**config.mk**
```make
export PLATFORM = asap7
export DESIGN_NAME = spi2dac
export DESIGN_NICKNAME = d
export VERILOG_FILES = /design/src/rtl/spi2dac_pkg.sv /design/src/rtl/spi2dac_sck_halfper_timer.sv /design/src/rtl/spi2dac.sv
export SDC_FILE = /design/constraint.sdc
export NUM_CORES = 1
export LEC_CHECK = 0
export BUFFER_PORTS_ARGS = -buffer_cell BUFx2_ASAP7_75t_R
export CAP_MARGIN = 5
export CORE_ASPECT_RATIO = 2
export CORE_MARGIN = 1
export CORE_UTILIZATION = 63
export CORNER = WC
export DETAILED_ROUTE_END_ITERATION = 10
export MAX_ROUTING_LAYER = M5
export PLACE_DENSITY_LB_ADDON = 0.12
export SLEW_MARGIN = 10
export SYNTH_ARGS = -nofsm -noshare
export SYNTH_HDL_FRONTEND = slang
export SYNTH_SLANG_ARGS = --single-unit
export TNS_END_PERCENT = 5
```
**constraint.sdc**
```tcl
# times in ps, capacitances in fF
create_clock -name sysclk -period 535 [get_ports sysclk]
set_clock_uncertainty 5 [all_clocks]
set_input_delay 107 -clock sysclk [delete_from_list [all_inputs] [get_ports sysclk]]
set_output_delay 107 -clock sysclk [all_outputs]
set_load 2 [all_outputs]
```
**src/rtl/spi2dac_pkg.sv**
```systemverilog
// Shared definitions for the MCP4911 SPI DAC transmitter:
// FSM states, frame geometry, command-bit positions and the word builder.
package spi2dac_pkg;

  typedef enum logic [1:0] {
    ST_IDLE  = 2'd0,
    ST_SHIFT = 2'd1,
    ST_HOLD  = 2'd2,
    ST_LOAD  = 2'd3
  } state_e;

  localparam int unsigned FRAME_BITS   = 16;
  localparam int unsigned DATA_W       = 10;
  localparam int unsigned BIT_CNT_W    = 4;

  localparam int unsigned CMD_WRITE    = 15;
  localparam int unsigned CMD_BUF      = 14;
  localparam int unsigned CMD_GA       = 13;
  localparam int unsigned CMD_SHDN     = 12;
  localparam int unsigned CMD_DATA_MSB = 11;
  localparam int unsigned CMD_DATA_LSB = 2;

  // MCP4911 write command: write, BUF, GA, SHDN-inactive, 10-bit data, two don't-care zeros.
  function automatic logic [FRAME_BITS-1:0] build_cmd(
    input logic [DATA_W-1:0] data,
    input logic              gain_1x,
    input logic              vref_buf
  );
    logic [FRAME_BITS-1:0] w;
    w = '0;
    w[CMD_WRITE] = 1'b0;
    w[CMD_BUF]   = vref_buf;
    w[CMD_GA]    = gain_1x;
    w[CMD_SHDN]  = 1'b1;
    w[CMD_DATA_MSB:CMD_DATA_LSB] = data;
    return w;
  endfunction

endpackage

```
**src/rtl/spi2dac_sck_halfper_timer.sv**
```systemverilog
// SCK half-period timer: counts 0..HALF_PERIOD-1 while enabled; wrap_o is a
// registered terminal-count flag, high on the cycle the count sits at HALF_PERIOD-1.
module spi2dac_sck_halfper_timer #(
  parameter int unsigned HALF_PERIOD = 25
) (
  input  logic clk_i,
  input  logic rst_ni,
  input  logic enable_i,
  input  logic clear_i,
  output logic wrap_o
);

  localparam int unsigned CNT_W = (HALF_PERIOD > 1) ? $clog2(HALF_PERIOD) : 1;
  localparam logic [CNT_W-1:0] LAST = CNT_W'(HALF_PERIOD - 1);

  logic [CNT_W-1:0] cnt_q, cnt_d;
  logic             wrap_q, wrap_d;

  always_comb begin
    cnt_d = cnt_q;
    if (clear_i) begin
      cnt_d = '0;
    end else if (enable_i) begin
      cnt_d = (cnt_q == LAST) ? '0 : cnt_q + CNT_W'(1);
    end
    wrap_d = (cnt_d == LAST);
  end

  always_ff @(posedge clk_i or negedge rst_ni) begin
    if (!rst_ni) begin
      cnt_q  <= '0;
      wrap_q <= 1'b0;
    end else begin
      cnt_q  <= cnt_d;
      wrap_q <= wrap_d;
    end
  end

  assign wrap_o = wrap_q;

endmodule

```
**src/rtl/spi2dac.sv**
```systemverilog
// MCP4911 SPI DAC transmitter: frames a 10-bit sample into a 16-bit write
// command, shifts it out MSB-first on a divided SCK, then strobes LDAC.
module spi2dac
  import spi2dac_pkg::*;
#(
  parameter int unsigned HALF_PERIOD = 25,
  parameter logic        GAIN_1X     = 1'b1,
  parameter logic        VREF_BUF    = 1'b0
) (
  input  logic              sysclk,
  input  logic              rst_n,
  input  logic              start,
  input  logic [DATA_W-1:0] data_to_dac,
  output logic              busy,
  output logic              done,
  output logic              dac_cs,
  output logic              dac_sck,
  output logic              dac_sdi,
  output logic              dac_ld
);

  state_e                 state_q, state_d;
  logic [FRAME_BITS-1:0]  shreg_q, shreg_d;
  logic [BIT_CNT_W-1:0]   bit_cnt_q, bit_cnt_d;
  logic                   sck_q, sck_d;
  logic                   sdi_q, sdi_d;
  logic                   cs_q, cs_d;
  logic                   ld_q, ld_d;
  logic                   busy_q, busy_d;
  logic                   done_q, done_d;
  logic                   wrap;

  spi2dac_sck_halfper_timer #(
    .HALF_PERIOD(HALF_PERIOD)
  ) u_timer (
    .clk_i   (sysclk),
    .rst_ni  (rst_n),
    .enable_i(state_q != ST_IDLE),
    .clear_i (state_q == ST_IDLE),
    .wrap_o  (wrap)
  );

  // Next-state and registered-output logic; every phase is paced by the timer wrap.
  always_comb begin
    state_d   = state_q;
    shreg_d   = shreg_q;
    bit_cnt_d = bit_cnt_q;
    sck_d     = sck_q;
    sdi_d     = sdi_q;
    cs_d      = cs_q;
    ld_d      = ld_q;
    busy_d    = busy_q;
    done_d    = 1'b0;

    case (state_q)
      ST_IDLE: begin
        if (start) begin
          shreg_d   = build_cmd(data_to_dac, GAIN_1X, VREF_BUF);
          bit_cnt_d = '0;
          sck_d     = 1'b0;
          sdi_d     = shreg_d[FRAME_BITS-1];
          cs_d      = 1'b0;
          ld_d      = 1'b1;
          busy_d    = 1'b1;
          state_d   = ST_SHIFT;
        end
      end

      ST_SHIFT: begin
        if (wrap) begin
          if (!sck_q) begin
            sck_d = 1'b1;
          end else begin
            // Falling edge: advance data so it has a full half-period of setup.
            sck_d   = 1'b0;
            shreg_d = {shreg_q[FRAME_BITS-2:0], 1'b0};
            if (bit_cnt_q == BIT_CNT_W'(FRAME_BITS - 1)) begin
              bit_cnt_d = '0;
              sdi_d     = 1'b0;
              cs_d      = 1'b1;
              state_d   = ST_HOLD;
            end else begin
              bit_cnt_d = bit_cnt_q + BIT_CNT_W'(1);
              sdi_d     = shreg_d[FRAME_BITS-1];
            end
          end
        end
      end

      ST_HOLD: begin
        if (wrap) begin
          ld_d    = 1'b0;
          state_d = ST_LOAD;
        end
      end

      ST_LOAD: begin
        if (wrap) begin
          ld_d    = 1'b1;
          busy_d  = 1'b0;
          done_d  = 1'b1;
          state_d = ST_IDLE;
        end
      end

      default: state_d = ST_IDLE;
    endcase
  end

  always_ff @(posedge sysclk or negedge rst_n) begin
    if (!rst_n) begin
      state_q   <= ST_IDLE;
      shreg_q   <= '0;
      bit_cnt_q <= '0;
      sck_q     <= 1'b0;
      sdi_q     <= 1'b0;
      cs_q      <= 1'b1;
      ld_q      <= 1'b1;
      busy_q    <= 1'b0;
      done_q    <= 1'b0;
    end else begin
      state_q   <= state_d;
      shreg_q   <= shreg_d;
      bit_cnt_q <= bit_cnt_d;
      sck_q     <= sck_d;
      sdi_q     <= sdi_d;
      cs_q      <= cs_d;
      ld_q      <= ld_d;
      busy_q    <= busy_d;
      done_q    <= done_d;
    end
  end

  assign busy    = busy_q;
  assign done    = done_q;
  assign dac_cs  = cs_q;
  assign dac_sck = sck_q;
  assign dac_sdi = sdi_q;
  assign dac_ld  = ld_q;

endmodule
```
Word level (Yosys, flattened, before mapping)
Cells that the tools add are included.
Cells by class
  add/subtract/negate cells: 2
  mux-type cells: 38
  reductions and logical operators: 11
  eq/ne operators: 12
Operators by type and width (number)
  $mux 15: 3
  $pmux 15 s2: 1
  $mux 4: 4
  $mux 5: 3
  $mux 1: 14
  $mux 2: 6
  $eq 5x5->1 const B: 2
  $pmux 1 s2: 4
  $pmux 2 s4: 1
  $pmux 4 s2: 1
  $reduce_and 4->1: 2
  $ne 2x1->1 const B: 3
  $ne 2x2->1 const B: 3
  $reduce_and 3->1: 2
  $reduce_and 6->1: 1
  $reduce_bool 2->1: 3
  $add 5x1->5 const B: 1
  $reduce_and 5->1: 1
  $add 4x1->4 const B: 1
  $eq 2x2->1 const B: 2
  $eq 4x4->1 const B: 1
  $pmux 1 s3: 1
  $reduce_bool 3->1: 1
  $eq 2x1->1 const B: 1
  $logic_not 2->1: 1
Word-level totals
  input port bits: 13
  output and inout port bits: 6
  logic and storage cells: 74
  register bits: 33

Longest topological paths before layout
Gate-level depths: netlist of the first run.
  depth after elaboration: 5
  mapped depth: 6

Cells and area by module
Synthesis of the first run repeated with hierarchy kept, for this count alone.
Second synthesis, totals
  cells, all modules: 188
  area, all modules: 28.431 µm²
By module, submodules not included
  spi2dac: cells each 153, times used 1, area an instance 23.095 µm², sequential area each 9.477 µm²
  spi2dac_sck_halfper_timer: cells each 35, times used 1, area an instance 5.336 µm², sequential area each 2.274 µm²

Least setup slack after synthesis of the first run
No wires, ideal clock.
  kind: reg2reg
  start point: register state_q[0]
  end point: register bit_cnt_q[3]
  cell stages (with the launch flop): 7
  setup time: 39.3 ps
  path slack: 168.0 ps
  arrival time: 322.7 ps
  path buffers: 2
  cells stage by stage: DFFASRHQNx1 > BUFx6f > OR3x1 > AO21x1 > BUFx6f > OR4x1 > AOI22x1
On the way
  longest elaborated chain between the ends: 3
  elaborated cells between the ends (all ways): 8
  those cells by class: eq/ne (4); mux (1); reduce/logical (3)
RTL lines
  start: declaration: RTL line spi2dac.sv:22  | state_e state_q, state_d;
  start signal: assignment: RTL line spi2dac.sv:122  | state_q <= state_d;
  $eq 2x1->1 / $logic_not 2->1 (equally long branches): RTL line spi2dac.sv:55  | case (state_q)
  $ne 2x1->1 (no line), or another cell as far along
  $reduce_and 4->1 (no line)
  end signal: assignment: RTL line spi2dac.sv:124  | bit_cnt_q <= bit_cnt_d;
  end: declaration: RTL line spi2dac.sv:24  | logic [BIT_CNT_W-1:0] bit_cnt_q, bit_cnt_d;
Several ways; a longest one is shown, not always the timed one.
A chain may end at the register's enable or synchronous reset.

Worst setup path after layout of the first run
  start point: register state_q[0]
  end point: register shreg_q[9]
On the way
  longest elaborated chain between the ends: 3
  elaborated cells between the ends (all ways): 8
  those cells by class: eq/ne (4); mux (1); reduce/logical (3)
RTL lines
  $eq 2x1->1 / $logic_not 2->1 (equally long branches): RTL line spi2dac.sv:55
  $ne 2x1->1 (no line), or another cell as far along
  $reduce_and 4->1 (no line)
  end signal: assignment: RTL line spi2dac.sv:123  | shreg_q <= shreg_d;
  end: declaration: RTL line spi2dac.sv:23  | logic [FRAME_BITS-1:0] shreg_q, shreg_d;
Several ways; a longest one is shown, not always the timed one.

==> flow_summary_export.csv, run 1 <==
group,metric,value,unit
floorplanning,die_height,10.6,um
synthesis,synth-simple-area-share,19.3,%
route,routed_wl,399,um
timing,final_max_slew_viol_count,0,
layout,drive_gt1_share,22.0,%
min_path,hp-class,"in2async",
place,dpl_worst_slack,125,ps
pwr,finalPower,0.165,mW
layout,fin_nets,226,
worst_setup_path,rr_worst_depth,4,
clock_network,numCtsBuffers,5,
place,place_hpwl,313,um
timing,finalHoldViolCount,0,
timing,rsz0062_at_grt,"no",
timing,worst_slack,119,ps
worst_setup_path,required,576,ps
global_route,grt_pass1_wl,670,um
synthesis,synthCells,164,
worst_setup_path,crit_path_start_kind,"register",
synthesis,yosysWarnings,1,
synthesis,synth-xor-area-share,0.684,%
route,drt_drc_violations_left,0,
timing,fin_setup_tns,0,ps
global_route,groute.usage.overall,9.95,%
synthesis,synth_seq_cells,31,
synthesis,avgSynthCellArea,0.143,um^2
place,port-buffer-count,18,
clock_network,ctsLongestPathBuffers,2,
worst_setup_path,critPathSlowestCell,"DFFASRHQNx1",
timing,worst_pin_slew,209,ps
floorplanning,core,35.7,um^2
worst_setup_path,r2r_setup_slack,119,ps
synthesis,synth_seq_area_share,50.1,%
worst_setup_path,crit_chain,"NAND2x1, AOI21x1, OA211x2, AOI21x1",
timing,max_slew_margin,34.7,%
synthesis,yosys.area.top_type,"DFFASRHQNx1",
clock_network,clock_latency,75,ps
synthesis,yosysTopAreaCellShare,50.1,%
timing,period_needed,416,ps
synthesis,syn_area,23.4,um^2
route,route.m3.wl,234,um
clock_network,cts_hold_buf,0,
clock_network,clkSlewWorstSetupHoldPaths,45,ps
floorplanning,initial_utilization,65.7,%
route,ant_nets,0,
route,wl_per_cell,1.45,um
layout,n_antenna_cell,0,
worst_setup_path,crit_top_cell,"AOI21x1",
timing,finalSetupViolations,0,
synthesis,synthAdderAreaFrac,0,%
route,num_vias,1590,
floorplanning,num_rows,31,
route,routed_via_density,5.76,
worst_setup_path,worstPathArrival,457,ps
timing,finalCritPeriodShare,77.8,%
floorplanning,ios,19,
clock_network,cts_resized,0,
global_route,grt.overflow.total,0,
timing,fmax,2.40,GHz
synthesis,netlist_top_cells_area,"DFFASRHQNx1, OR3x1, AOI21x1, OA211x2, AO21x1",
clock_network,htreeDepth,2,
synthesis,synth_comb_area_leader,"compound AO/OA/AOI/OAI gates",
status,status,"complete, no violations",
global_route,grt_pass1_vias,1522,
route,wl_m2,123,um
layout,layout_common_cells,"DFFASRHQNx1, TIEHIx1, BUFx2",
pwr,peakVddDrop,1740,uV
worst_setup_path,critPathMaxFanout,15,
pwr,powerDensity,5910,nW/um^2
place,routabilityCongestion,0.615,
clock_network,cts_setup_buffers,0,
worst_setup_path,critical_path_class,"reg2reg",
floorplanning,dieArea,67.1,um^2
flow_run,maxCapViolCount,0,
worst_setup_path,critical-path-max-stage-delay,138,ps
clock_network,cts_tree,"done",
pwr,p_leak,261,nW
clock_network,cts_sinks,31,
synthesis,ys_types,24,
global_route,grt_start_max_net_pins,32,
clock_network,root_buffer,"BUFx2",
layout,areaGrowthSynthToFinish,19.2,%
route,wl_m4,28,um
floorplanning,die_w,6.31,um
synthesis,synth_compound_area_share,20.6,%
route,drt_iter0_drc,32,
worst_setup_path,worst_setup_path_end_kind,"register",
route,drt_pass1_iterations,3,
report_power, final:
part / internal, mW / switching [mW] / total [mW]
clock: 0.0163 / 0.0170 / 0.0333
sequential: 0.0687 / 0.0163 / 0.0851
combinational: 0.0265 / 0.0201 / 0.0467
total: 0.112 / 0.0533 / 0.165
Yosys cell counts:
cell type	n
BUFx3	4
AO22x1	2
OA21x2	1
AND3x1	10
NAND2x1	5
AO21x1	13
OR3x1	17
AOI21x1	12
DFFASRHQNx1	31
NAND3x1	1
AND4x1	2
OAI22x1	1
BUFx6f	2
TIEHIx1	1
AND2x2	4
OAI21x1	4
BUFx2	4
OA211x2	10
NOR2x1	7
OR4x1	4
INVx1	26
INVx2	1
AOI22x1	1
XOR2x2	1
flip-flops by register name, indices dropped and copies added, names as in the netlist:
register and flops:
state_q 2, bit_cnt_q 4, done 1, dac_sdi 1, dac_ld 1, busy 1, dac_sck 1, dac_cs 1
shreg_q 13, u_timer.wrap_o 1, u_timer.cnt_q 5
through the flow:
step	hold slack [ps]	utilization, %	std cells	instance area [um^2]
final	53.2	78.3	276	27.9
after global placement	75.6	76.3	268	27.2
after floorplan	59.2	-	194	24.8
after global routing	48.9	78.3	276	27.9
after detailed placement	76.0	76.3	268	27.2
after CTS	53.8	78.3	276	27.9
worst max-delay path: cells and delay by family (launching register included):
| kind | cells | cell delay [ps] |
|---|---|---|
| DFF | 1 | 138 |
| and+or+nand+nor | 1 | 57 |
| AOI/OAI and AO/OA | 3 | 187 |
layer usage:
metal  vias to the layer above  GRT usage (%)  share of wire (%)
M5                           0           2.93                3.0
M2                         873           13.4                 31
M7                           -              -                  0
M4                          15           2.08                7.0
M6                           0              -                  0
M3                          84           18.3                 59
M1                         618              -                  -
layout make-up:
cell class	instances	area [um^2]
fill	188	7.76
tie	31	1.36
timing repair buffer	22	1.60
sequential	31	11.8
multi-input combinational	95	9.52
inverter	27	1.20
clock buffer	8	0.714
tap	62	1.81
logic make-up after synthesis:
kind of cell,after synthesis
other cells,1
flops,31
compound gates,44
simple gates,50
xor+xnor,1
buf+inv,37
final timing paths:
kind	from	end
worst max-delay path	state_q[0]	shreg_q[9]
max in group asynchronous	rst_n	dac_ld
worst max register to register	state_q[0]	shreg_q[9]
worst min-delay path	rst_n	shreg_q[7]
worst min register to register	shreg_q[14]	shreg_q[14]
min in group sysclk	data_to_dac[0]	shreg_q[2]
No activity file was read; power rests on OpenSTA's default activity.
==> run 2: changes to the inputs <==
CORE_UTILIZATION = 58   (was 63)
clock period = 424 ps   (was 535 ps; I/O delays follow)
==> run 2 against run 1 <==
Against the previous run:
- final area up 0.21%
- cell count up 1.8%
- count of clock-buffer cells in the layout down 2
- worst setup slack worse by 96 ps
- flip-flop and latch count unchanged
- non-clock buffer count up 3
- routed wire length down 1.3%
- sequential power up 26%
- worst hold slack worse by 37 ps
- clock power down 5%
==> flow_summary_export.csv, run 2 (synthesis gave the netlist of run 1 again) <==
group,metric,value,unit
pwr,p_switching,0.0651,mW
pwr,clock_power_share,16.1,%
route,drt_drc_violations_left,0,
floorplanning,core,39.5,um^2
timing,max_slew_margin,47.3,%
timing,rsz0062_at_grt,"no",
layout,n_antenna_cell,0,
global_route,grt_pass1_wl,686,um
pwr,p_leak,260,nW
clock_network,clkSlewWorstSetupHoldPaths,41,ps
layout,largest-register,"shreg_q",
floorplanning,die_height,11.0,um
route,wl_per_cell,1.40,um
timing,fmax,2.49,GHz
worst_setup_path,worstReg2RegStart,"state_q[0]",
floorplanning,die_w,6.50,um
layout,largest_reg_flops,13,
floorplanning,ios,19,
worst_setup_path,reg2reg_to,"shreg_q[11]",
worst_setup_path,worst_setup_path_end_kind,"register",
worst_setup_path,required,462,ps
clock_network,ctsLongestPathBuffers,2,
timing,finalSetupViolations,0,
worst_setup_path,crit_family,"compound AO/OA/AOI/OAI gates",
place,routabilityCongestion,0.527,
clock_network,htreeDepth,2,
worst_setup_path,crit_chain,"NAND2x1, AOI21x1, OA211x2, AOI21x1",
global_route,grt_pass1_vias,1559,
min_path,hp-class,"in2async",
layout,layout_common_cells,"DFFASRHQNx1, TIEHIx1, BUFx2",
worst_setup_path,r2r_setup_slack,23,ps
pwr,p_int,0.132,mW
worst_setup_path,crit_top_cell,"AOI21x1",
timing,finalHoldViolCount,0,
worst_setup_path,critical-path-max-stage-delay,125,ps
layout,drive_gt1_share,22.3,%
worst_setup_path,critPathSlowestCell,"DFFASRHQNx1",
clock_network,cts_resized,0,
worst_setup_path,critPathMaxFanout,15,
floorplanning,initial_utilization,59.4,%
timing,final_max_slew_viol_count,0,
place,place_hpwl,298,um
clock_network,cts_hold_buf,0,
route,routed_via_density,5.68,
global_route,grt_start_max_net_pins,19,
global_route,groute.usage.overall,9.50,%
timing,fin_hold_ws,16.4,ps
worst_setup_path,critPathBufInv,0,
route,drt_iter0_drc,28,
timing,fin_setup_tns,0,ps
clock_network,cts_tree,"done",
route,drt_pass1_iterations,3,
layout,fin_nets,229,
worst_setup_path,crit_path_start_kind,"register",
pwr,switching_share,33.1,%
route,routed_wl,394,um
place,port-buffer-count,18,
worst_setup_path,worstPathArrival,440,ps
pwr,p_seq_share,54.3,%
timing,period_needed,401,ps
worst_setup_path,critical_path_class,"reg2reg",
layout,top_regs,"shreg_q x13, u_timer.cnt_q x5, bit_cnt_q x4",
floorplanning,num_rows,33,
pwr,powerDensity,7030,nW/um^2
clock_network,cts_setup_buffers,0,
route,num_vias,1597,
pwr,peakVddDrop,2910,uV
clock_network,numCtsBuffers,5,
clock_network,cts_sinks,31,
layout,fin_util,71.0,%
status,status,"complete, no violations",
flow_run,maxCapViolCount,0,
layout,areaGrowthSynthToFinish,19.5,%
clock_network,root_buffer,"BUFx2",
timing,worst_pin_slew,169,ps
floorplanning,dieArea,71.4,um^2
route,ant_nets,0,
pwr,comb_power_share,29.6,%
global_route,grt.overflow.total,0,
clock_network,clock_latency,72,ps
timing,finalCritPeriodShare,94.7,%
worst_setup_path,rr_worst_depth,4,
## run 2: cell types whose count changed in the layout (fill, tap and decap cells not counted), sizes merged
cell	delta
BUF	+1
## run 2: worst max-delay path by stage
stage                    start      endpoint  slack, ps  depth (start not counted)
CTS                 state_q[0]   shreg_q[10]         22                          4
global placement    state_q[0]   shreg_q[10]         42                          4
finish              state_q[0]   shreg_q[11]         23                          4
detailed placement  state_q[0]    shreg_q[8]         26                          4
global route        state_q[0]    shreg_q[8]          8                          4
floorplan           state_q[0]  bit_cnt_q[3]         57                          6
## run 2: layer usage
metal / wire, um / up-vias / global-route usage [%]
M1: - / 622 / -
M7: 0 / - / -
M4: 33 / 11 / 1.60
M2: 135 / 870 / 16.3
M3: 215 / 94 / 15.3
M6: 0 / 0 / -
M5: 10 / 0 / 2.28
## run 2: layout make-up
type | instances | area (um^2)
flip-flops and latches | 31 | 11.8
fillers | 229 | 11.4
repair buffers | 25 | 1.82
clock buffers | 6 | 0.437
multi-input cells | 95 | 9.52
tie cells | 31 | 1.36
well taps | 66 | 1.92
inverters | 27 | 1.20
## run 2: worst register-to-register path, delay by kind of cell, from the launching register on
family             cells  stage delay (ps)
and+or+nand+nor        1               54
AOI/OAI and AO/OA      3              189
DFF                    1              125
## run 2: power groups by stage
stage	logic, mW	clock network [mW]	registers (mW)
finish	0.0584	0.0316	0.107
global route	0.0617	0.0336	0.108
CTS	0.0585	0.0319	0.107
detailed placement	0.0582	0	0.109
global placement	0.0570	0	0.108
floorplan	0.0549	0	0.102
## run 2: stage by stage
step,setup slack [ps],area (um^2),instances,power [mW]
4_1_cts,22.5,28.0,281,0.197
2_1_floorplan,57.0,24.8,194,0.157
5_1_grt,8.25,28.0,281,0.204
3_3_place_gp,41.7,27.6,275,0.165
3_5_place_dp,26.2,27.6,275,0.167
6_report,22.5,28.0,281,0.197
==> run 3: changes to the inputs <==
CORE_UTILIZATION = 60   (was 58)
CTS_BUF_LIST = BUFx8_ASAP7_75t_R   (was unset)
==> run 3 against run 2 <==
Against the previous run:
- critical endpoint is now shreg_q[3]
- die area down 2.5%
- largest cell class unchanged
- count of clock-buffer cells in the layout decreased by 1
- sequential power is essentially flat
- highest routed layer unchanged
==> flow_summary_export.csv, run 3 (synthesis gave the netlist of run 1 again) <==
group,metric,value,unit
pwr,p_int,0.153,mW
route,routed_wl,444,um
min_path,hp-class,"in2async",
route,ant_nets,0,
pwr,switching_share,31.3,%
clock_network,cts_sinks,31,
global_route,grt_pass1_vias,1611,
layout,areaGrowthSynthToFinish,21.5,%
timing,max_slew_margin,51.2,%
floorplanning,dieArea,69.6,um^2
timing,rsz0062_at_grt,"no",
route,routed_via_density,5.84,
pwr,clock_power_share,24.7,%
route,drt_pass1_iterations,3,
place,place_hpwl,346,um
pwr,p_switching,0.0699,mW
timing,finalHoldViolCount,0,
pwr,finalPower,0.224,mW
clock_network,clkSlewWorstSetupHoldPaths,20,ps
pwr,p_leak,272,nW
timing,final_max_slew_viol_count,0,
worst_setup_path,crit_chain,"BUFx3, INVx1, AND2x2, OA211x2, AOI21x1",
clock_network,numCtsBuffers,5,
floorplanning,num_rows,32,
global_route,groute.usage.overall,10.4,%
timing,period_needed,398,ps
floorplanning,die_height,10.8,um
clock_network,ctsLongestPathBuffers,2,
timing,fin_hold_ws,38.5,ps
floorplanning,core,37.8,um^2
clock_network,htreeDepth,2,
floorplanning,initial_utilization,62.0,%
layout,fin_nets,228,
flow_run,maxCapViolCount,0,
worst_setup_path,critical_path_class,"reg2reg",
timing,fmax,2.51,GHz
layout,top_regs,"shreg_q x13, u_timer.cnt_q x5, bit_cnt_q x4",
layout,drive_gt1_share,21.8,%
status,status,"complete, no violations",
layout,n_antenna_cell,0,
worst_setup_path,required,450,ps
route,wl_per_cell,1.59,um
floorplanning,ios,19,
timing,finalCritPeriodShare,93.9,%
place,dpl.cell_count,272,
worst_setup_path,critPathMaxFanout,14,
worst_setup_path,crit_path_start_kind,"register",
clock_network,cts_hold_buf,0,
worst_setup_path,worst_setup_path_end_kind,"register",
timing,fin_setup_tns,0,ps
clock_network,root_buffer,"BUFx8",
layout,finalNonFillerCells,280,
worst_setup_path,critPathSlowestCell,"DFFASRHQNx1",
layout,largest_reg_flops,13,
clock_network,cts_tree,"done",
clock_network,clock_latency,66,ps
global_route,grt.overflow.total,0,
timing,worst_pin_slew,156,ps
layout,fillCellCount,215,
timing,finalSetupViolations,0,
route,drt_drc_violations_left,0,
pwr,p_seq_share,48.3,%
worst_setup_path,critPathBufInv,2,
pwr,powerDensity,7850,nW/um^2
global_route,grt_pass1_wl,710,um
worst_setup_path,critical-path-max-stage-delay,108,ps
route,num_vias,1636,
pwr,peakVddDrop,2710,uV
global_route,grt_start_max_net_pins,24,
layout,largest-register,"shreg_q",
pwr,comb_power_share,27.1,%
floorplanning,die_w,6.42,um
place,routabilityCongestion,0.624,
layout,layout_common_cells,"DFFASRHQNx1, TIEHIx1, INVx1",
place,port-buffer-count,18,
route,drt_iter0_drc,44,
worst_setup_path,crit_family,"flip-flops",
worst_setup_path,worstPathArrival,424,ps
-- run 3: cell types whose count changed in the layout (fill, tap and decap cells not counted) --
cell   delta
INVx2     +1
BUFx3     +1
BUFx2     -8
BUFx8     +5
INVx1     +2
-- run 3: what timing repair did --
item | CTS | global route
setup buffers | 0 | 0
hold endpoints to repair | 0 | 0
setup endpoints to repair | 0 | 2
resized for setup | 0 | 1
-- run 3: path summary, 6_finish.rpt --
path / startpoint / endpoint / slack, ps / cells after the start
min reg2reg: shreg_q[14] / shreg_q[14] / 77 / 1
max: state_q[0] / shreg_q[3] / 26 / 5
min in group sysclk: data_to_dac[0] / shreg_q[2] / 50 / 2
max in group asynchronous: rst_n / shreg_q[8] / 258 / 2
max reg2reg: state_q[0] / shreg_q[3] / 26 / 5
min: rst_n / busy / 39 / 1
-- run 3: final cells by class --
class                           count  area (um^2)  area share [%]
Sequential cell                    31         11.8            41.3
Multi-Input combinational cell     95         9.52            33.4
Tap cell                           64         1.87            6.55
Clock buffer                        5        0.875            3.07
Clock inverter                      3        0.146           0.512
Tie cell                           31         1.36            4.76
Timing Repair Buffer               24         1.76            6.20
Inverter                           27         1.20            4.20
-- run 3: power by group through the flow --
stage          clock network (mW)  logic (mW)  registers (mW)
3_3_place_gp                    0      0.0577           0.108
3_5_place_dp                    0      0.0592           0.109
5_1_grt                    0.0579      0.0625           0.110
4_1_cts                    0.0554      0.0599           0.108
6_report                   0.0552      0.0605           0.108
2_1_floorplan                   0      0.0549           0.102
-- run 3: metal layers --
metal	wire length [um]	share of wire, %	GRT usage (%)	vias up
M3	271	61	19.5	66
M5	14	3.2	3.11	0
M6	0	0	-	0
M2	133	30	13.7	932
M1	-	-	-	622
M7	0	0	-	-
M4	24	5.4	1.97	16
-- run 3: metrics by stage --
stage | area, um^2 | worst slack [ps] | util, %
after global placement | 27.4 | 23.8 | 72.6
after global routing | 28.5 | 16.1 | 75.3
after CTS | 28.5 | 11.6 | 75.3
final | 28.5 | 25.9 | 75.3
after detailed placement | 27.4 | 12.0 | 72.6
after floorplan | 24.8 | 57.0 | -
